File: config.mk
export PLATFORM = asap7
export DESIGN_NAME = sc_boot_ctrl
export DESIGN_NICKNAME = d
export VERILOG_FILES = /design/src/rtl/sc_boot_pkg.sv /design/src/rtl/sc_byte_packer.sv /design/src/rtl/sc_boot_ctrl.sv
export SDC_FILE = /design/constraint.sdc
export NUM_CORES = 1
export LEC_CHECK = 0
export ABC_AREA = 1
export BUFFER_PORTS_ARGS = -buffer_cell BUFx3_ASAP7_75t_R
export CAP_MARGIN = 20
export CORE_MARGIN = 1
export CORE_UTILIZATION = 47
export CORNER = TC
export DETAILED_ROUTE_END_ITERATION = 10
export GPL_ROUTABILITY_DRIVEN = 0
export PLACE_DENSITY = 0.75
export SETUP_SLACK_MARGIN = 30.0
export SYNTH_ARGS = -nofsm -noshare
export SYNTH_HDL_FRONTEND = slang
export SYNTH_SLANG_ARGS = --single-unit
export TNS_END_PERCENT = 30
File: constraint.sdc
# times in ps, capacitances in fF
create_clock -name clock -period 625 [get_ports clock]
set_input_delay 62.5 -clock clock [delete_from_list [all_inputs] [get_ports clock]]
set_output_delay 62.5 -clock clock [all_outputs]
set_load 1 [all_outputs]
File: src/rtl/sc_boot_pkg.sv
// Shared types and constants for the boot/program-load sequencer.
package sc_boot_pkg;

    localparam int unsigned BYTES_PER_WORD = 4;
    localparam int unsigned BYTE_CNT_W     = $clog2(BYTES_PER_WORD);

    typedef enum logic [2:0] {
        ST_IDLE  = 3'd0,
        ST_LOAD  = 3'd1,
        ST_WRITE = 3'd2,
        ST_RUN   = 3'd3,
        ST_ERR   = 3'd4
    } state_t;

endpackage

File: src/rtl/sc_byte_packer.sv
// Assembles accepted stream bytes into a little-endian 32-bit word.
module sc_byte_packer
    import sc_boot_pkg::*;
(
    input  logic        clock,
    input  logic        resetn,
    input  logic        clear,
    input  logic        accept,
    input  logic [7:0]  byte_data,
    output logic [31:0] word,
    output logic        word_valid
);

    logic [BYTE_CNT_W-1:0] byte_cnt_q, byte_cnt_d;
    logic [31:0]           word_q, word_d;
    logic                  last_byte;

    assign last_byte  = (byte_cnt_q == BYTE_CNT_W'(BYTES_PER_WORD - 1));
    // Strobes in the cycle the completing byte is accepted so the FSM can
    // enter WRITE on the same edge that stores the final byte.
    assign word_valid = accept && !clear && last_byte;
    assign word       = word_q;

    always_comb begin
        byte_cnt_d = byte_cnt_q;
        word_d     = word_q;
        if (clear) begin
            byte_cnt_d = '0;
        end else if (accept) begin
            word_d[{byte_cnt_q, 3'b000} +: 8] = byte_data;
            byte_cnt_d = last_byte ? '0 : byte_cnt_q + BYTE_CNT_W'(1);
        end
    end

    always_ff @(posedge clock or negedge resetn) begin
        if (!resetn) begin
            byte_cnt_q <= '0;
            word_q     <= '0;
        end else begin
            byte_cnt_q <= byte_cnt_d;
            word_q     <= word_d;
        end
    end

endmodule

File: src/rtl/sc_boot_ctrl.sv
// Boot sequencer: holds the CPU in reset, streams words into imem, then
// releases the CPU.
module sc_boot_ctrl
    import sc_boot_pkg::*;
#(
    parameter int unsigned ADDR_W  = 6,
    parameter int unsigned TIMEOUT = 1000000
) (
    input  logic              clock,
    input  logic              resetn,
    input  logic              load_start,
    input  logic [ADDR_W:0]   load_len,
    input  logic              run_req,
    input  logic              byte_valid,
    input  logic [7:0]        byte_data,
    output logic              byte_ready,
    output logic              imem_we,
    output logic [ADDR_W-1:0] imem_addr,
    output logic [31:0]       imem_wdata,
    output logic              cpu_resetn,
    output logic              busy,
    output logic              done,
    output logic              error
);

    localparam int unsigned        TIMER_W    = $clog2(TIMEOUT) + 1;
    localparam logic [TIMER_W-1:0] TIMER_LAST = TIMER_W'(TIMEOUT - 1);
    localparam logic [ADDR_W:0]    MAX_LEN    = {1'b1, {ADDR_W{1'b0}}};

    state_t              state_q, state_d;
    logic [ADDR_W:0]     len_q, len_d;
    logic [ADDR_W-1:0]   word_cnt_q, word_cnt_d;
    logic [TIMER_W-1:0]  timer_q, timer_d;
    logic                byte_ready_q, imem_we_q, cpu_resetn_q;
    logic                busy_q, done_q, error_q;
    logic                accept, pk_clear, word_valid, last_word;
    logic [31:0]         word;

    function automatic state_t start_state(input logic [ADDR_W:0] len);
        if (len == '0)
            return ST_RUN;
        else if (len > MAX_LEN)
            return ST_ERR;
        else
            return ST_LOAD;
    endfunction

    assign accept    = byte_valid && byte_ready_q;
    assign last_word = ({1'b0, word_cnt_q} == len_q - (ADDR_W + 1)'(1));

    sc_byte_packer u_packer (
        .clock      (clock),
        .resetn     (resetn),
        .clear      (pk_clear),
        .accept     (accept),
        .byte_data  (byte_data),
        .word       (word),
        .word_valid (word_valid)
    );

    always_comb begin
        state_d    = state_q;
        len_d      = len_q;
        word_cnt_d = word_cnt_q;
        timer_d    = timer_q;
        pk_clear   = 1'b0;
        unique case (state_q)
            ST_IDLE, ST_RUN, ST_ERR: begin
                if (load_start) begin
                    len_d      = load_len;
                    word_cnt_d = '0;
                    timer_d    = '0;
                    pk_clear   = 1'b1;
                    state_d    = start_state(load_len);
                end else if (run_req && state_q != ST_RUN) begin
                    state_d = ST_RUN;
                end
            end
            ST_LOAD: begin
                if (accept) begin
                    timer_d = '0;
                    if (word_valid)
                        state_d = ST_WRITE;
                end else if (timer_q == TIMER_LAST) begin
                    state_d = ST_ERR;
                end else begin
                    timer_d = timer_q + TIMER_W'(1);
                end
            end
            ST_WRITE: begin
                timer_d = '0;
                if (last_word) begin
                    state_d = ST_RUN;
                end else begin
                    word_cnt_d = word_cnt_q + ADDR_W'(1);
                    state_d    = ST_LOAD;
                end
            end
            default: state_d = ST_IDLE;
        endcase
    end

    // Outputs are registered from the next state so they line up with state_q.
    always_ff @(posedge clock or negedge resetn) begin
        if (!resetn) begin
            state_q      <= ST_IDLE;
            len_q        <= '0;
            word_cnt_q   <= '0;
            timer_q      <= '0;
            byte_ready_q <= 1'b0;
            imem_we_q    <= 1'b0;
            cpu_resetn_q <= 1'b0;
            busy_q       <= 1'b0;
            done_q       <= 1'b0;
            error_q      <= 1'b0;
        end else begin
            state_q      <= state_d;
            len_q        <= len_d;
            word_cnt_q   <= word_cnt_d;
            timer_q      <= timer_d;
            byte_ready_q <= (state_d == ST_LOAD);
            imem_we_q    <= (state_d == ST_WRITE);
            cpu_resetn_q <= (state_d == ST_RUN);
            busy_q       <= (state_d == ST_LOAD) || (state_d == ST_WRITE);
            done_q       <= (state_d == ST_RUN);
            error_q      <= (state_d == ST_ERR);
        end
    end

    assign byte_ready = byte_ready_q;
    assign imem_we    = imem_we_q;
    assign imem_addr  = word_cnt_q;
    assign imem_wdata = word;
    assign cpu_resetn = cpu_resetn_q;
    assign busy       = busy_q;
    assign done       = done_q;
    assign error      = error_q;

endmodule
File: asap7_excerpts/config.mk
# From asap7/config.mk (excerpt)
# The design's config.mk overrides what is set with ?=.
export DONT_USE_CELLS          = *x1p*_ASAP7* *xp*_ASAP7*
export DONT_USE_CELLS          += SDF* ICG*
export PLACE_DENSITY ?= 0.60
export MIN_ROUTING_LAYER       ?= M2
export MIN_CLK_ROUTING_LAYER   ?= M4
export MAX_ROUTING_LAYER       ?= M7
File: asap7_excerpts/tech.lef
# From asap7/lef/asap7_tech_1x_201209.lef (excerpt)
LAYER M1
  TYPE ROUTING ;
  DIRECTION VERTICAL ;
  PITCH 0.036 ;
  WIDTH 0.018 ;
END M1
LAYER M2
  TYPE ROUTING ;
  DIRECTION HORIZONTAL ;
  WIDTH 0.018 ;
  PITCH 0.045 0.036 ;
END M2
LAYER M3
  TYPE ROUTING ;
  DIRECTION VERTICAL ;
  PITCH 0.036 ;
  WIDTH 0.018 ;
END M3
LAYER M4
  TYPE ROUTING ;
  DIRECTION HORIZONTAL ;
  PITCH 0.048 ;
  WIDTH 0.024 ;
END M4
LAYER M5
  TYPE ROUTING ;
  DIRECTION VERTICAL ;
  PITCH 0.048 ;
  WIDTH 0.024 ;
END M5
LAYER M6
  TYPE ROUTING ;
  DIRECTION HORIZONTAL ;
  PITCH 0.064 ;
  WIDTH 0.032 ;
END M6
LAYER M7
  TYPE ROUTING ;
  DIRECTION VERTICAL ;
  PITCH 0.064 ;
  WIDTH 0.032 ;
  TYPE ROUTING ;
  DIRECTION VERTICAL ;
END M7
# From asap7/lef/asap7sc7p5t_28_R_1x_220121a.lef (excerpt)
SITE asap7sc7p5t
  CLASS CORE ;
  SIZE 0.054 BY 0.270 ;
END asap7sc7p5t
File: asap7_excerpts/setRC.tcl
# From asap7/setRC.tcl (excerpt)
# Resistance in kohm and capacitance in fF, per um of wire. Final timing uses extracted values instead.
set_layer_rc -layer M2 -resistance 4.62311E-02 -capacitance 1.84542E-01
set_layer_rc -layer M3 -resistance 3.63251E-02 -capacitance 1.53955E-01
set_layer_rc -layer M4 -resistance 2.03083E-02 -capacitance 1.89434E-01
set_layer_rc -layer M5 -resistance 1.93005E-02 -capacitance 1.71593E-01
set_layer_rc -layer M6 -resistance 1.18619E-02 -capacitance 1.76146E-01
set_layer_rc -layer M7 -resistance 1.25311E-02 -capacitance 1.47030E-01
set_wire_rc -signal -resistance 3.23151E-02 -capacitance 1.73323E-01
set_wire_rc -clock -resistance 5.13971E-02 -capacitance 1.44549E-01
File: asap7_excerpts/cells.lib
/* An excerpt, not the whole library; the values are those that the flow read. It holds, for a
   selection of cell families, the type with the most instances after synthesis of run 1. Some cells
   of the worst setup path after synthesis of run 1 are included. Some of that path's arcs have
   their delay table, with only the index points near the path's slews and loads. Where several
   tables fit an arc's edges, the slowest sets its delay; tables that set no delay on this path are
   left out. Further tables are examples, with their first few index points only. Units and nominal
   conditions, the same in each file, are given once. Other cells, attributes and tables are
   omitted. */
/* asap7/lib/NLDM/asap7sc7p5t_INVBUF_RVT_TT_nldm_220122.lib.gz */
library (asap7sc7p5t_INVBUF_RVT_TT_nldm_211120) {
  delay_model : table_lookup;
  capacitive_load_unit (1,ff);
  leakage_power_unit : "1pW";
  time_unit : "1ps";
  voltage_unit : "1V";
  nom_temperature : 25;
  nom_voltage : 0.7;
  operating_conditions (PVT_0P7V_25C) {
    process : 1;
    temperature : 25;
    voltage : 0.7;
  }
  cell (INVx1_ASAP7_75t_R) {
    area : 0.04374;
    leakage_power () {
      value : 51.1588;
    }
    pin (Y) {
      direction : output;
      function : "!A";
    }
    pin (A) {
      direction : input;
      capacitance : 0.619928;
    }
  }
}
/* asap7/lib/NLDM/asap7sc7p5t_OA_RVT_TT_nldm_211120.lib.gz */
library (asap7sc7p5t_OA_RVT_TT_nldm_211120) {
  lu_table_template (delay_template_7x7_x1) {
    variable_1 : input_net_transition;
    variable_2 : total_output_net_capacitance;
  }
  cell (OAI22x1_ASAP7_75t_R) {
    area : 0.1458;
    pin (Y) {
      direction : output;
      function : "(!A1 * !A2) + (!B1 * !B2)";
      timing () {
        related_pin : "A1";
        timing_sense : negative_unate;
        timing_type : combinational;
        when : "(!A2 * B1 * !B2)";
        cell_rise (delay_template_7x7_x1) {
          index_1 ("5, 10, 20, 40");
          index_2 ("0.72, 1.44");
          values ( \
            "10.3241, 13.2796", \
            "11.5696, 14.5339", \
            "13.8526, 17.0877", \
            "17.1863, 21.009" \
          );
        }
      }
    }
    pin (A1) {
      direction : input;
      capacitance : 1.07027;
    }
    pin (A2) {
      direction : input;
      capacitance : 1.2082;
    }
    pin (B1) {
      direction : input;
      capacitance : 0.978748;
    }
    pin (B2) {
      direction : input;
      capacitance : 1.12179;
    }
  }
}
/* asap7/lib/NLDM/asap7sc7p5t_SEQ_RVT_TT_nldm_220123.lib */
library (asap7sc7p5t_SEQ_RVT_TT_nldm_220123) {
  lu_table_template (delay_template_7x7) {
    variable_1 : input_net_transition;
    variable_2 : total_output_net_capacitance;
  }
  power_lut_template (passive_power_template_7x1) {
    variable_1 : input_transition_time;
  }
  cell (DFFASRHQNx1_ASAP7_75t_R) {
    area : 0.37908;
    leakage_power () {
      value : 288.555;
    }
    pin (QN) {
      direction : output;
      function : "IQN";
      timing () {
        related_pin : "CLK";
        timing_sense : non_unate;
        timing_type : rising_edge;
        cell_rise (delay_template_7x7) {
          index_1 ("5, 10, 20");
          index_2 ("2.88, 5.76");
          values ( \
            "65.0016, 79.1087", \
            "66.7304, 80.8384", \
            "70.0939, 84.197" \
          );
        }
      }
    }
    pin (CLK) {
      direction : input;
      capacitance : 0.462899;
      internal_power () {
        when : "(!D * !RESETN * !SETN * !QN)";
        rise_power (passive_power_template_7x1) {
          index_1 ("5, 10");
          values ( \
            "0.267014, 0.264108" \
          );
        }
      }
    }
    pin (D) {
      direction : input;
      capacitance : 0.561679;
    }
    pin (RESETN) {
      direction : input;
      capacitance : 0.73979;
    }
    pin (SETN) {
      direction : input;
      capacitance : 1.07945;
    }
    ff (IQN,IQNN) {
      clear : "!SETN";
      clocked_on : "CLK";
      next_state : "!D";
      preset : "!RESETN";
    }
  }
}
/* asap7/lib/NLDM/asap7sc7p5t_SIMPLE_RVT_TT_nldm_211120.lib.gz */
library (asap7sc7p5t_SIMPLE_RVT_TT_nldm_211120) {
  lu_table_template (delay_template_7x7_x1) {
    variable_1 : input_net_transition;
    variable_2 : total_output_net_capacitance;
  }
  power_lut_template (power_template_7x7_x1) {
    variable_1 : input_transition_time;
    variable_2 : total_output_net_capacitance;
  }
  cell (AND3x4_ASAP7_75t_R) {
    area : 0.20412;
    pin (Y) {
      direction : output;
      function : "(A * B * C)";
      timing () {
        related_pin : "A";
        timing_sense : positive_unate;
        timing_type : combinational;
        cell_fall (delay_template_7x7_x1) {
          index_1 ("10, 20, 40");
          index_2 ("2.88, 5.76");
          values ( \
            "25.1354, 28.5694", \
            "28.7844, 32.2055", \
            "35.8432, 39.2491" \
          );
        }
      }
    }
    pin (A) {
      direction : input;
      capacitance : 0.994911;
    }
    pin (B) {
      direction : input;
      capacitance : 0.952843;
    }
    pin (C) {
      direction : input;
      capacitance : 0.984791;
    }
  }
  cell (NAND2x1_ASAP7_75t_R) {
    area : 0.08748;
    leakage_power () {
      value : 91.2355;
    }
    pin (Y) {
      direction : output;
      function : "(!A) + (!B)";
    }
    pin (A) {
      direction : input;
      capacitance : 0.990183;
    }
    pin (B) {
      direction : input;
      capacitance : 0.990331;
    }
  }
  cell (NAND2x2_ASAP7_75t_R) {
    area : 0.1458;
    pin (Y) {
      direction : output;
      function : "(!A) + (!B)";
      timing () {
        related_pin : "B";
        timing_sense : negative_unate;
        timing_type : combinational;
        cell_rise (delay_template_7x7_x1) {
          index_1 ("5, 10, 20");
          index_2 ("2.88, 5.76");
          values ( \
            "11.6375, 17.5814", \
            "13.3457, 19.2224", \
            "16.9193, 22.8014" \
          );
        }
      }
    }
    pin (A) {
      direction : input;
      capacitance : 1.92205;
    }
    pin (B) {
      direction : input;
      capacitance : 2.03952;
    }
  }
  cell (NOR2x1_ASAP7_75t_R) {
    area : 0.08748;
    leakage_power () {
      value : 82.0628;
    }
    pin (Y) {
      direction : output;
      function : "(!A * !B)";
      timing () {
        related_pin : "B";
        timing_sense : negative_unate;
        timing_type : combinational;
        cell_fall (delay_template_7x7_x1) {
          index_1 ("10, 20, 40, 80, 160");
          index_2 ("1.44, 2.88, 5.76, 11.52");
          values ( \
            "11.5417, 16.4448, 25.7787, 44.5342", \
            "14.8341, 19.867, 29.299, 48.0189", \
            "19.5744, 26.2043, 36.3938, 55.0684", \
            "25.9605, 35.1044, 48.7026, 69.7167", \
            "34.8514, 47.2917, 66.0905, 94.0984" \
          );
        }
      }
      internal_power () {
        related_pin : "B";
        rise_power (power_template_7x7_x1) {
          index_1 ("5, 10, 20");
          index_2 ("0.72, 1.44");
          values ( \
            "0.228081, 0.232551", \
            "0.22085, 0.227728", \
            "0.215885, 0.21955" \
          );
        }
      }
    }
    pin (A) {
      direction : input;
      capacitance : 1.00136;
    }
    pin (B) {
      direction : input;
      capacitance : 1.01718;
    }
  }
  cell (NOR2x2_ASAP7_75t_R) {
    area : 0.1458;
    pin (Y) {
      direction : output;
      function : "(!A * !B)";
      timing () {
        related_pin : "A";
        timing_sense : negative_unate;
        timing_type : combinational;
        cell_fall (delay_template_7x7_x1) {
          index_1 ("40, 80");
          index_2 ("1.44, 2.88, 5.76");
          values ( \
            "18.053, 21.9103, 27.9938", \
            "24.284, 29.2631, 37.7358" \
          );
        }
      }
    }
    pin (A) {
      direction : input;
      capacitance : 1.93079;
    }
    pin (B) {
      direction : input;
      capacitance : 2.05083;
    }
  }
  cell (XOR2x2_ASAP7_75t_R) {
    area : 0.16038;
    pin (Y) {
      direction : output;
      function : "(A * !B) + (!A * B)";
      timing () {
        related_pin : "A";
        timing_sense : positive_unate;
        timing_type : combinational;
        when : "!B";
        cell_fall (delay_template_7x7_x1) {
          index_1 ("20, 40, 80");
          index_2 ("1.44, 2.88, 5.76");
          values ( \
            "30.7629, 34.3756, 40.287", \
            "37.2892, 40.904, 46.8308", \
            "47.2866, 51.0769, 57.1851" \
          );
        }
      }
    }
    pin (A) {
      direction : input;
      capacitance : 0.920837;
    }
    pin (B) {
      direction : input;
      capacitance : 0.972031;
    }
  }
}
### Word level (Yosys, flattened, before mapping)

Index checks and enable logic that the tools add are counted.

* register bits after elaboration: 76
* bits of input ports: 20
* output and inout port bits: 44
* logic and storage cells: 73

* $add $sub $neg: 5
* $lt $le $gt $ge: 1
* eq/ne operators: 15
* shift-type cells: 2
* mux-type cells: 22
* bitwise gates (word level): 1
* reduce and logical (&&, ||, !) cells: 16

Operator list (count)
* $mux 21: 3
* $pmux 21 s3: 1
* $bwmux 32: 1
* $shift 8x7->32 const A: 1
* $shiftx 8x7->32: 1
* $add 21x1->21 const B: 1
* $eq 21x20->1 const B: 1
* $mux 3: 7
* $eq 3x2->1 const B: 4
* $mux 6: 2
* $pmux 6 s2: 1
* $pmux 3 s3: 1
* $mux 2: 4
* $eq 6x7->1: 1
* $gt 7x7->1 const B: 1
* $logic_not 7->1: 1
* $neg 5->7: 1
* $sub 7x1->7 const B: 1
* $add 6x1->6 const B: 1
* $eq 3x1->1 const B: 2
* $eq 3x3->1 const B: 2
* $ne 3x2->1 const B: 2
* $reduce_and 3->1: 2
* $logic_and 1x1->1: 4
* 12 further kinds: 16

### Longest topological paths before layout

Gate-level depths: netlist of run 1.

* depth after elaboration: 11
* mapped depth: 11

### Cells and area by module

From an unflattened synthesis of run 1, not the netlist that was laid out.

* cell total of the unflattened synthesis: 514
* area total of the unflattened synthesis: 74.985 sq um

By module, submodules not included
* sc_boot_ctrl: instances 1, cells an instance 322, area each 42.676 sq um
* sc_byte_packer: instances 1, cells an instance 192, area each 32.309 sq um

### Worst setup path after synthesis of run 1

No wires, ideal clock.

* kind: reg-to-reg
* from: reg timer_q[0]
* to: reg timer_q[15]
* arrival: 286.0 ps
* data required time: 597.4 ps
* path slack: 311.5 ps
* stages on the path, launching flop included: 9
* path buffers: 0
* clock period less this slack: 313.5 ps
* cells stage by stage: DFFASRHQNx1 > NOR2x2 > AND3x4 > NAND2x2 > NOR2x1 > NAND2x1 > NOR2x1 > XOR2x2 > OAI22x1

* word-level cells in the longest chain between the ends: 4

Ends and longest elaborated chain
* start, declared: line sc_boot_ctrl.sv:33 `logic [TIMER_W-1:0] timer_q, timer_d;`
* start signal, assigned: line sc_boot_ctrl.sv:120 `timer_q <= timer_d;`
* $add 21x1->21: line sc_boot_ctrl.sv:87 `timer_d = timer_q + TIMER_W'(1);`
* $mux 21: line sc_boot_ctrl.sv:84 `end else if (timer_q == TIMER_LAST) begin`
* $mux 21: line sc_boot_ctrl.sv:80 `if (accept) begin`
* $pmux 21 s3: line sc_boot_ctrl.sv:67 `unique case (state_q)`

Several ways; a longest one is shown, not always the timed one. The select of a mux whose other input is x is not followed.
A chain may end at the register's enable or synchronous reset.

### Final worst setup path of run 1

* from: reg state_q[1]
* to: reg timer_q[6]

* word-level cells in the longest chain between the ends: 4

Ends and longest elaborated chain
* start, declared: line sc_boot_ctrl.sv:30 `state_t state_q, state_d;`
* start signal, assigned: line sc_boot_ctrl.sv:117 `state_q <= state_d;`
* $eq 3x2->1, or another cell as far along: line sc_boot_ctrl.sv:67
* $reduce_or 3->1: line sc_boot_ctrl.sv:67
* $ne 2x2->1 (no source line) or $reduce_bool 3->1 (tied branches)
* $reduce_and 3->1 (no source line)

Several ways; a longest one is shown, not always the timed one.

### Cells and area after synthesis of run 1, for the excerpt's cell types

Cells by type
* INVx1: count 85, area 3.718 sq um
* DFFASRHQNx1: count 75, area 28.431 sq um
* NOR2x1: count 70, area 6.124 sq um
* NAND2x1: count 51, area 4.461 sq um
* XOR2x2: count 17, area 2.726 sq um
* OAI22x1: count 7, area 1.021 sq um
* NAND2x2: count 4, area 0.583 sq um
* NOR2x2: count 3, area 0.437 sq um
* AND3x4: count 1, area 0.204 sq um
* types not in the excerpt (26): count 180, area 18.342 sq um
* total: count 493, area 66.047 sq um

### Slew, load and delay along the worst setup path after synthesis of run 1

No wires, ideal clock.

* kind: reg-to-reg
* clock arrival at the launching flip-flop: 0.0 ps

Arc by arc
* DFFASRHQNx1: timing arc CLK -> QN, edges rise -> rise, slew at the input 0.0 ps, fanout 4, output load 3.97 fF, arc delay 68.6 ps
* NOR2x2: timing arc A -> Y, edges rise -> fall, slew at the input 48.3 ps, fanout 4, output load 3.43 fF, arc delay 24.7 ps
* AND3x4: timing arc A -> Y, edges fall -> fall, slew at the input 25.6 ps, fanout 4, output load 4.50 fF, arc delay 32.7 ps
* NAND2x2: timing arc B -> Y, edges fall -> rise, slew at the input 14.8 ps, fanout 5, output load 5.43 fF, arc delay 20.3 ps
* NOR2x1: timing arc B -> Y, edges rise -> fall, slew at the input 32.5 ps, fanout 7, output load 6.24 fF, arc delay 35.3 ps
* NAND2x1: timing arc B -> Y, edges fall -> rise, slew at the input 47.3 ps, fanout 5, output load 4.40 fF, arc delay 38.5 ps
* NOR2x1: timing arc B -> Y, edges rise -> fall, slew at the input 48.6 ps, fanout 2, output load 1.94 fF, arc delay 23.4 ps
* XOR2x2: timing arc A -> Y, edges fall -> fall, slew at the input 24.8 ps, fanout 1, output load 1.07 fF, arc delay 31.4 ps
* OAI22x1: timing arc A1 -> Y, edges fall -> rise, slew at the input 11.2 ps, fanout 1, output load 0.56 fF, arc delay 11.2 ps

* arrival: 286.0 ps
* data required time: 597.4 ps
* path slack: 311.5 ps

==> metrics.txt, run 1 <==
CTS resizes 0; TNS Setup 0 ps; sequential share of power 35.6%; GRT Residual Overflow 0; status finished clean; Die H 13.9 µm; WS Path Type flip-flop to flip-flop; register area share after synthesis 43.0%; setup violators final 0; post-CTS setup buffers 0; die area 192 µm²; Compound-Gate Fraction of Synth Area 16.9%; PwrDens 7820 nW/µm²; Worst IR Drop VDD between 2 and 3 mV; sw frac 43.3%; Post-synth top flop DFFASRHQNx1; Root Buffer BUFx4; share of layout cells above drive strength 1 a little under a quarter; Leakage 53.1 nW; DRC 0; Syn Area/Cell 0.134 µm²; crit end category flip-flop; critical path data required time 686 ps; crit-path max FO 17; CTS Sinks 75; CTS tree built; Adder-Cell Fraction of Synth Area 0%; post-route clock skew 4.25 ps; Area Overhead vs Synth 18.0%; actual slew at the worst max-slew pin 172 ps; Fmax achieved 2.59 GHz; Worst-Skew Late Latency about 66 ps; Register Area 28.4 µm²; Worst Path Arrival 447 ps; Die X 13.9 µm; HPWL after DPL just over 900 µm; max-capacitance violation count 0; Period minus WS final 386 ps; row count 43; initial DRC count roughly 100; H-Tree Level Count 3; Final Hold Fails 0; xor and xnor area share after synthesis 4.61%; Mapped Cells 493; vias per cell about 6.1; Hold Path Class primary input to async pin; CP max-delay cell DFFASRHQNx1; first-pass GRT wire length ~2000 µm; P_sw 0.264 mW; Comb pwr share about half; largest net degree at the start of global routing 76; main combinational cell family by area after synthesis simple AND/OR/NAND/NOR gates; Vias 4358; final cycle utilization of the critical path 61.8%; FF+latch count, synth 75; biggest cell delay along the critical path 82 ps; Buffers on Ports 63; GRT Total Usage 7.87%; Max clock buf depth 2; Synth async-reset ratio 100%; hold_buf cts 0; filler cell count between 700 and 800; final WL between 1000 and 1500 µm; Synth cell types 35; clock network power share 15.1%; Wirelength per Cell 1.66 µm; vias in the first global route 4164; CP cell instances INVx1 -> AND3x1 -> AOI21x1 -> OR2x2 -> NAND2x2 -> NOR2x2 -> INVx3 -> NOR2x1 -> AO21x2; mapped cell area 66.0 µm²; Power Internal 0.346 mW; Simple-Gate Fraction of Synth Area 26.4%; buffers plus inverters on the worst setup path 2; Final Max Tran Viols 0; ANT nets after route 0; Worst-path clk slew 26 ps; clock buffers created by TritonCTS 9; Core Footprint about 140 µm²; initial cell density of the core 48.1%; Layout Utilization 56.8%; num ports 64; Slew Limit Headroom 46.3%; Final Net Count 641; crit start category flip-flop; DRT Pass-1 Iters 3; diode count 0; CP delay by family, top simple AND/OR/NAND/NOR gates; Yosys Warn Count 1; area occupied by multi-input gates 31.7 µm²; unrepaired setup endpoints after global routing false
[cell usage after synthesis, types with 5 or more instances]
| cell type | instances | area (µm²) |
|---|---|---|
| NOR2x1 | 70 | 6.12 |
| AND2x2 | 11 | 0.962 |
| AOI21x1 | 13 | 1.52 |
| OA21x2 | 15 | 1.53 |
| BUFx2 | 14 | 1.02 |
| AND3x1 | 12 | 1.05 |
| OR3x1 | 10 | 0.875 |
| AO21x1 | 38 | 3.32 |
| DFFASRHQNx1 | 75 | 28.4 |
| NAND2x1 | 51 | 4.46 |
| NAND3x1 | 8 | 1.28 |
| OAI22x1 | 7 | 1.02 |
| INVx1 | 85 | 3.72 |
| BUFx3 | 5 | 0.437 |
| XOR2x2 | 17 | 2.73 |
| OAI21x1 | 26 | 3.03 |
[flip-flops by register name (all words and copies together), names as in the netlist]
register	cells
u_packer.word	32
timer_q	21
len_q	7
imem_addr	6
state_q	2
u_packer.byte_cnt_q	2
busy	1
byte_ready	1
done	1
error	1
imem_we	1
[power groups by stage]
stage	Clock [mW]	Combinational (mW)	Sequential [mW]
after floorplan	0	0.252	0.207
after global placement	0	0.296	0.220
after detailed placement	0	0.300	0.220
after CTS	0.0939	0.301	0.217
after global routing	0.0991	0.316	0.220
final	0.0923	0.300	0.217
[worst paths after layout]
kind / startpoint / endpoint / slack [ps] / cells after the start
min in group clock: byte_data[1] / u_packer.word[25]$_DFFE_PN0P_ / 13 / 2
setup reg to reg: state_q[1]$_DFF_PN0_ / timer_q[6]$_DFFE_PN0P_ / 239 / 9
hold reg to reg: timer_q[3]$_DFFE_PN0P_ / timer_q[3]$_DFFE_PN0P_ / 56 / 1
max in group asynchronous: resetn / u_packer.word[24]$_DFFE_PN0P_ / 525 / 2
hold / removal: resetn / timer_q[7]$_DFFE_PN0P_ / 4 / 1
setup / recovery: state_q[1]$_DFF_PN0_ / timer_q[6]$_DFFE_PN0P_ / 239 / 9
[cells in the final DEF (no fill, tap or decap)]
master / netlist / routed
AND4x1: 2 / 2
AND2x2: 11 / 11
OR3x1: 10 / 10
OAI21x1: 26 / 26
OR2x2: 3 / 3
AO21x1: 38 / 38
NAND3x1: 8 / 8
INVx1: 85 / 85
OA21x2: 15 / 15
INVx5: 0 / 3
OR4x1: 2 / 2
XNOR2x2: 2 / 2
XOR2x2: 17 / 17
NOR2x2: 3 / 3
AO32x1: 2 / 2
OAI22x1: 7 / 7
BUFx4: 0 / 9
AND3x1: 12 / 12
TIEHIx1: 1 / 75
CKINVDCx6p67: 0 / 2
AO22x1: 1 / 1
INVx3: 2 / 3
NAND2x2: 4 / 4
AO21x2: 1 / 1
AOI211x1: 1 / 1
INVx2: 3 / 3
INVx4: 0 / 1
NOR3x1: 4 / 4
BUFx3: 5 / 63
AOI21x1: 13 / 13
AND3x4: 1 / 1
NOR2x1: 70 / 70
AND2x4: 1 / 1
OA211x2: 1 / 1
NAND2x1: 51 / 51
BUFx24: 0 / 1
DFFASRHQNx1: 75 / 75
[logic make-up after synthesis]
family / after synthesis
xor gates and xnor gates: 19
DFF: 75
AOI/OAI and AO/OA: 105
buffers and inverters: 111
and+or+nand+nor: 182
other: 1
[per-layer routing]
metal | routed length, µm | vias to the layer above | global-route usage (%)
M1 | - | 1713 | -
M2 | 458 | 2415 | 17.6
M3 | 591 | 206 | 15.6
M4 | 109 | 24 | 3.84
M5 | 20 | 0 | 1.56
M6 | 0 | 0 | 0
M7 | 0 | - | 0
[stage by stage]
stage               worst slack (ps)  total power [mW]  cell area (µm²)  std cells  hold WS (ps)
global route                     224             0.635             78.0        712          2.20
floorplan                        311             0.459             69.3        567          41.3
detailed placement               247             0.520             75.4        695          57.9
CTS                              241             0.612             77.5        711          11.3
global placement                 254             0.516             75.4        695          58.1
finish                           239             0.609             78.0        712          4.43
[cell type report]
| type | count | area share (%) |
|---|---|---|
| multi-input cells | 306 | 40.6 |
| clock buffers | 9 | 1.18 |
| inverters | 90 | 5.18 |
| flip-flops and latches | 75 | 36.5 |
| tie cells | 75 | 4.21 |
| well taps | 86 | 3.22 |
| clock inverters | 7 | 1.50 |
| repair buffers | 64 | 7.63 |
Note: power is estimated with default switching activity, not from simulation.
==> run 2, diff against run 1 <==
--- a/config.mk
+++ b/config.mk
@@ -5,7 +5,7 @@
 export SDC_FILE = /design/constraint.sdc
 export NUM_CORES = 1
 export LEC_CHECK = 0
-export ABC_AREA = 1
+export ABC_AREA = 0
 export BUFFER_PORTS_ARGS = -buffer_cell BUFx3_ASAP7_75t_R
 export CAP_MARGIN = 20
 export CORE_MARGIN = 1
@@ -13,7 +13,7 @@
 export CORNER = TC
 export DETAILED_ROUTE_END_ITERATION = 10
 export GPL_ROUTABILITY_DRIVEN = 0
-export PLACE_DENSITY = 0.75
+export PLACE_DENSITY = 0.76
 export SETUP_SLACK_MARGIN = 30.0
 export SYNTH_ARGS = -nofsm -noshare
 export SYNTH_HDL_FRONTEND = slang
==> constraint.sdc (replaced) <==
# times in ps, capacitances in fF
create_clock -name clock -period 390 [get_ports clock]
set_input_delay 39 -clock clock [delete_from_list [all_inputs] [get_ports clock]]
set_output_delay 39 -clock clock [all_outputs]
set_load 1 [all_outputs]
==> metrics.txt, run 2 <==
Post-synth top cells DFFASRHQNx1 (75), INVx1 (66), NAND2x1 (32); reg2reg start timer_q[2]$_DFFE_PN0P_; sequential share of power a little over a third; Wirelength per Cell 1.71 µm; Mapped Cells 410; ANT nets after route 0; CTS Sinks 75; vias in the first global route between 4000 and 5000; buffers plus inverters on the worst setup path 1; crit-path max FO 10; crit start category flip-flop; PwrDens 14400 nW/µm²; Leakage about 52 nW; M2 wire length 403 µm; max-capacitance violation count 0; GRT Total Usage 8.11%; top-count cell post-synth DFFASRHQNx1; Yosys Warn Count 1; CP delay by family, top simple AND/OR/NAND/NOR gates; num ports 64; mapped cell area approximately 59 µm²; vias per cell 6.47; Synth cell types 33; CP Launch Point timer_q[2]$_DFFE_PN0P_; P_sw just under 0.4 mW; unrepaired setup endpoints after global routing true; initial cell density of the core 47.5%; routed wl M3 between 500 and 600 µm; Hold Path Class primary input to async pin; max reg flops 32; H-Tree Level Count 3; Max clock buf depth 2; actual slew at the worst max-slew pin 248 ps; DRC 0; commonest cells after routing, fill and taps aside BUFx3 (81), DFFASRHQNx1 (75), TIEHIx1 (75); worst r2r path cells 7; GRT Residual Overflow 0; Syn Area/Cell 0.143 µm²; sw frac approximately 38%; r2r endpoint timer_q[9]$_DFFE_PN0P_; clock network power share 15.6%; Worst-Skew Late Latency between 60 and 70 ps; Final Net Count 594; Fmax achieved 2.84 GHz; Worst Path Arrival 403 ps; CP max-delay cell DFFASRHQNx1; Root Buffer BUFx4; worst hold margin 4.05 ps; Final Hold Fails 0; Vias 4279; Die X 13.2 µm; post-route clock skew 4.97 ps; commonest non-fill, non-tap cell in the layout BUFx3; biggest cell delay along the critical path 72 ps; Die H 13.2 µm; Period minus WS final around 350 ps; WS Path Type flip-flop to flip-flop; status finished clean; largest cells by area after synthesis DFFASRHQNx1 (49%), INVx1 (4.9%), NAND2x1 (4.8%), AO21x1 (4.6%), OA21x2 (3.5%); diode count 0; initial DRC count 133; Worst R2R Setup Slack 38 ps; Area Overhead vs Synth 24.6%; final WL approximately 1100 µm; row count 41; HPWL after DPL slightly above 800 µm; top cell type's share of synthesized area roughly half; critical path data required time approximately 440 ps; Core Footprint 123 µm²; CTS tree built; first-pass GRT wire length 1860 µm; Synth async-reset ratio 100%; register area share after synthesis 48.6%; Post-synth top flop DFFASRHQNx1; final cycle utilization of the critical path 90.2%; Comb pwr share 49.4%; Power Internal 0.656 mW; die area 173 µm²; setup violators final 0; M4 WL post-DR around 90 µm; total power 1.05 mW; Final Max Tran Viols 0; share of layout cells above drive strength 1 about a third; Worst IR Drop VDD approximately 6.8 mV; largest net degree at the start of global routing 76; clock buffers created by TritonCTS 9; Buffers on Ports 63; CP cell instances OR5x1 -> OR2x2 -> OR5x2 -> AOI21x1 -> BUFx3 -> OR3x1 -> AND3x2; crit end category flip-flop; TNS Setup 0 ps; Slew Limit Headroom 22.4%; DRT Pass-1 Iters 3; top cell type by total area after synthesis DFFASRHQNx1; Worst-path clk slew approximately 27 ps; FF+latch count, synth 75
[run 2: cell count changes in the layout (fill, tap and decap cells not counted), moves of 7 or more]
cell     before  now
OAI21x1      26   14
OR2x2         3   13
BUFx3        63   81
AOI21x1      13    1
INVx1        85   66
OA211x2       1   15
NAND3x1       8    1
AND3x1       12   23
NOR2x1       70   19
NAND2x1      51   32
XOR2x2       17    1
AO21x1       38   31
BUFx2         0   16
[run 2: stage by stage]
step	instances	util (%)	instance area, µm²	setup WS, ps
2_1_floorplan	484	-	61.8	36.2
3_3_place_gp	622	56.2	69.2	28.2
3_5_place_dp	622	56.2	69.2	20.6
4_1_cts	656	58.9	72.5	29.7
5_1_grt	661	59.2	72.9	29.5
6_report	661	59.2	72.9	38.4
[run 2: cell type report]
class,instances,area (µm²)
Tie cell,75,3.28
Inverter,66,2.89
Sequential cell,75,28.4
Timing Repair Buffer,97,8.33
Clock buffer,13,1.55
Fill cell,630,50.2
Tap cell,82,2.39
Clock inverter,3,0.350
Multi-Input combinational cell,250,25.7
[run 2: per-layer routing]
layer  vias up  track usage [%]  share of wire, %
M1        1632                -                 -
M2        2350             17.2                36
M3         239             16.8                52
M4          58             2.36               7.8
M6           0                0                 0
M5           0             3.53               4.5
M7           -                0                 0
[run 2: what timing repair did]
item	in CTS	in global routing
endpoints found under the setup margin	6	9
setup buffers	3	5
gates resized for setup	1	1
pin swaps	0	2
hold endpoints to repair	39	0
hold buffers	15	0
[run 2: how the worst max path moves through the flow]
stage                         endpoint  slack [ps]  cells after the start
6_report        timer_q[9]$_DFFE_PN0P_          38                      7
5_1_grt         timer_q[9]$_DFFE_PN0P_          30                      7
4_1_cts        timer_q[10]$_DFFE_PN0P_          30                      7
3_5_place_dp    timer_q[4]$_DFFE_PN0P_          21                      7
3_3_place_gp    timer_q[4]$_DFFE_PN0P_          28                      7
2_1_floorplan   timer_q[4]$_DFFE_PN0P_          36                      7
[run 2: cells by family after synthesis]
kind of cell / share of synthesized area (%)
simple gates: 22.4
compound gates: 19.3
buf+inv: 7.42
flops: 48.6
xor+xnor: 2.19
other cells: 0.0747
[run 2: power by group through the flow]
stage                     sequential, mW  clock, mW  combinational, mW
after floorplan                    0.367          0              0.391
after global placement             0.374          0              0.505
after detailed placement           0.375          0              0.509
after CTS                          0.369      0.165              0.516
after global routing               0.373      0.173              0.544
final                              0.368      0.165              0.520
==> run 3, diff against run 2 <==
--- a/config.mk
+++ b/config.mk
@@ -6,14 +6,16 @@
 export NUM_CORES = 1
 export LEC_CHECK = 0
 export ABC_AREA = 0
+export ABC_CLOCK_PERIOD_IN_PS = 390
 export BUFFER_PORTS_ARGS = -buffer_cell BUFx3_ASAP7_75t_R
 export CAP_MARGIN = 20
 export CORE_MARGIN = 1
 export CORE_UTILIZATION = 47
 export CORNER = TC
+export CTS_BUF_LIST = BUFx8_ASAP7_75t_R BUFx16f_ASAP7_75t_R
 export DETAILED_ROUTE_END_ITERATION = 10
 export GPL_ROUTABILITY_DRIVEN = 0
-export PLACE_DENSITY = 0.76
+export PLACE_DENSITY = 0.69
 export SETUP_SLACK_MARGIN = 30.0
 export SYNTH_ARGS = -nofsm -noshare
 export SYNTH_HDL_FRONTEND = slang
==> metrics.txt, run 3 (synthesis gave the netlist of run 2 again) <==
status finished clean; hold-critical path endpoint len_q[3]$_DFFE_PN0P_; worst hold margin 3.95 ps; worst r2r path cells 7; GRT Total Usage 7.78%; H-Tree Level Count 3; vias in the first global route 3872; final WL 1100 µm; Hold Path Class primary input to flip-flop; Worst Path Arrival roughly 390 ps; Final Net Count 576; actual slew at the worst max-slew pin 118 ps; TNS Setup 0 ps; CTS Sinks 75; row count 41; Worst-Skew Late Latency 55 ps; Fmax achieved 2.80 GHz; post-route clock skew approximately 3.8 ps; HPWL after DPL 797 µm; die area 173 µm²; crit start category flip-flop; Root Buffer BUFx8; worst setup margin around 33 ps; Vias 4181; GRT Residual Overflow 0; max reg flops 32; clock buffers created by TritonCTS 9; r2r endpoint timer_q[4]$_DFFE_PN0P_; PwrDens 14800 nW/µm²; total power roughly 1.1 mW; DRC 0; critical path data required time roughly 430 ps; crit end category flip-flop; initial DRC count 100; first-pass GRT wire length 1770 µm; final cycle utilization of the critical path 91.6%; Die H 13.2 µm; DRT Pass-1 Iters 4; dpl cells 621; ANT nets after route 0; CTS tree built; unrepaired setup endpoints after global routing true; WS Path Type flip-flop to flip-flop; Leakage 51.9 nW; Worst-path clk slew 17 ps; Layout Cells excl Fill 643; Max clock buf depth 2; commonest cells after routing, fill and taps aside BUFx3 (76), DFFASRHQNx1 (75), TIEHIx1 (75); Period minus WS final 357 ps; Slew Limit Headroom 63.1%; Buffers on Ports 63; pre-CTS WS 26.6 ps; Final Hold Fails 0; commonest non-fill, non-tap cell in the layout BUFx3; num ports 64; share of layout cells above drive strength 1 31.4%; M2 wire length 408 µm; largest net degree at the start of global routing 76; max-capacitance violation count 0; Area Overhead vs Synth 23.6%; reg2reg start timer_q[18]$_DFFE_PN0P_; setup violators final 0; top sig layer M5; Die X ~13 µm; vias per cell 6.50; routed wl M3 544 µm; Core Footprint 123 µm²; Final Max Tran Viols 0; M4 WL post-DR 101 µm; Worst R2R Setup Slack 33 ps; hold path cells 2; initial cell density of the core 47.5%; Hold Path Origin load_len[3]; diode count 0; Wirelength per Cell between 1.5 and 2 µm; crit-path max FO 11; filler cell count around 640; Worst IR Drop VDD about 6 mV
## run 3: layout make-up
cell class / count / area (µm²) / share of cell area [%]
clock inverter: 5 / 0.437 / 0.604
inverter: 66 / 2.89 / 3.99
tap: 82 / 2.39 / 3.30
clock buffer: 11 / 1.92 / 2.66
multi-input combinational: 250 / 25.7 / 35.5
sequential: 75 / 28.4 / 39.3
tie: 75 / 3.28 / 4.53
timing repair buffer: 79 / 7.30 / 10.1
## run 3: how the worst max path moves through the flow
| stage | slack (ps) | start | endpoint |
|---|---|---|---|
| floorplan | 36 | timer_q[16]$_DFFE_PN0P_ | timer_q[4]$_DFFE_PN0P_ |
| global placement | 29 | timer_q[17]$_DFFE_PN0P_ | timer_q[11]$_DFFE_PN0P_ |
| detailed placement | 27 | timer_q[17]$_DFFE_PN0P_ | timer_q[11]$_DFFE_PN0P_ |
| CTS | 30 | timer_q[19]$_DFFE_PN0P_ | timer_q[11]$_DFFE_PN0P_ |
| global route | 25 | timer_q[18]$_DFFE_PN0P_ | timer_q[11]$_DFFE_PN0P_ |
| finish | 33 | timer_q[18]$_DFFE_PN0P_ | timer_q[4]$_DFFE_PN0P_ |
## run 3: through the flow
| step | utilization (%) | instance area, µm² |
|---|---|---|
| after floorplan | - | 61.8 |
| after global placement | 56.2 | 69.2 |
| after detailed placement | 56.2 | 69.2 |
| after CTS | 58.2 | 71.6 |
| after global routing | 58.8 | 72.4 |
| final | 58.8 | 72.4 |
## run 3: metal layers
layer / vias up / global-route usage (%)
M1: 1596 / -
M2: 2284 / 17.2
M3: 246 / 15.3
M4: 55 / 2.54
M5: 0 / 3.32
M6: 0 / 0
M7: - / 0
## run 3: repair_timing
item	CTS	global route
gates resized for setup	0	1
hold buffers	0	1
endpoints found under the setup margin	3	4
pin swaps	0	2
endpoints found under the hold margin	0	11
setup buffers	1	2
cloned	0	1
## run 3: power breakdown
group	internal, mW	switching, mW
combinational	0.271	0.243
clock	0.102	0.0869
sequential	0.307	0.0634
## run 3: critical path, cell delays in order (launching register included)
cell and delay [ps]:
DFFASRHQNx1 66, OR4x1 52, OR5x1 49, OR5x2 68, AOI21x1 24, BUFx6f 28
OR3x1 20, AND3x2 27
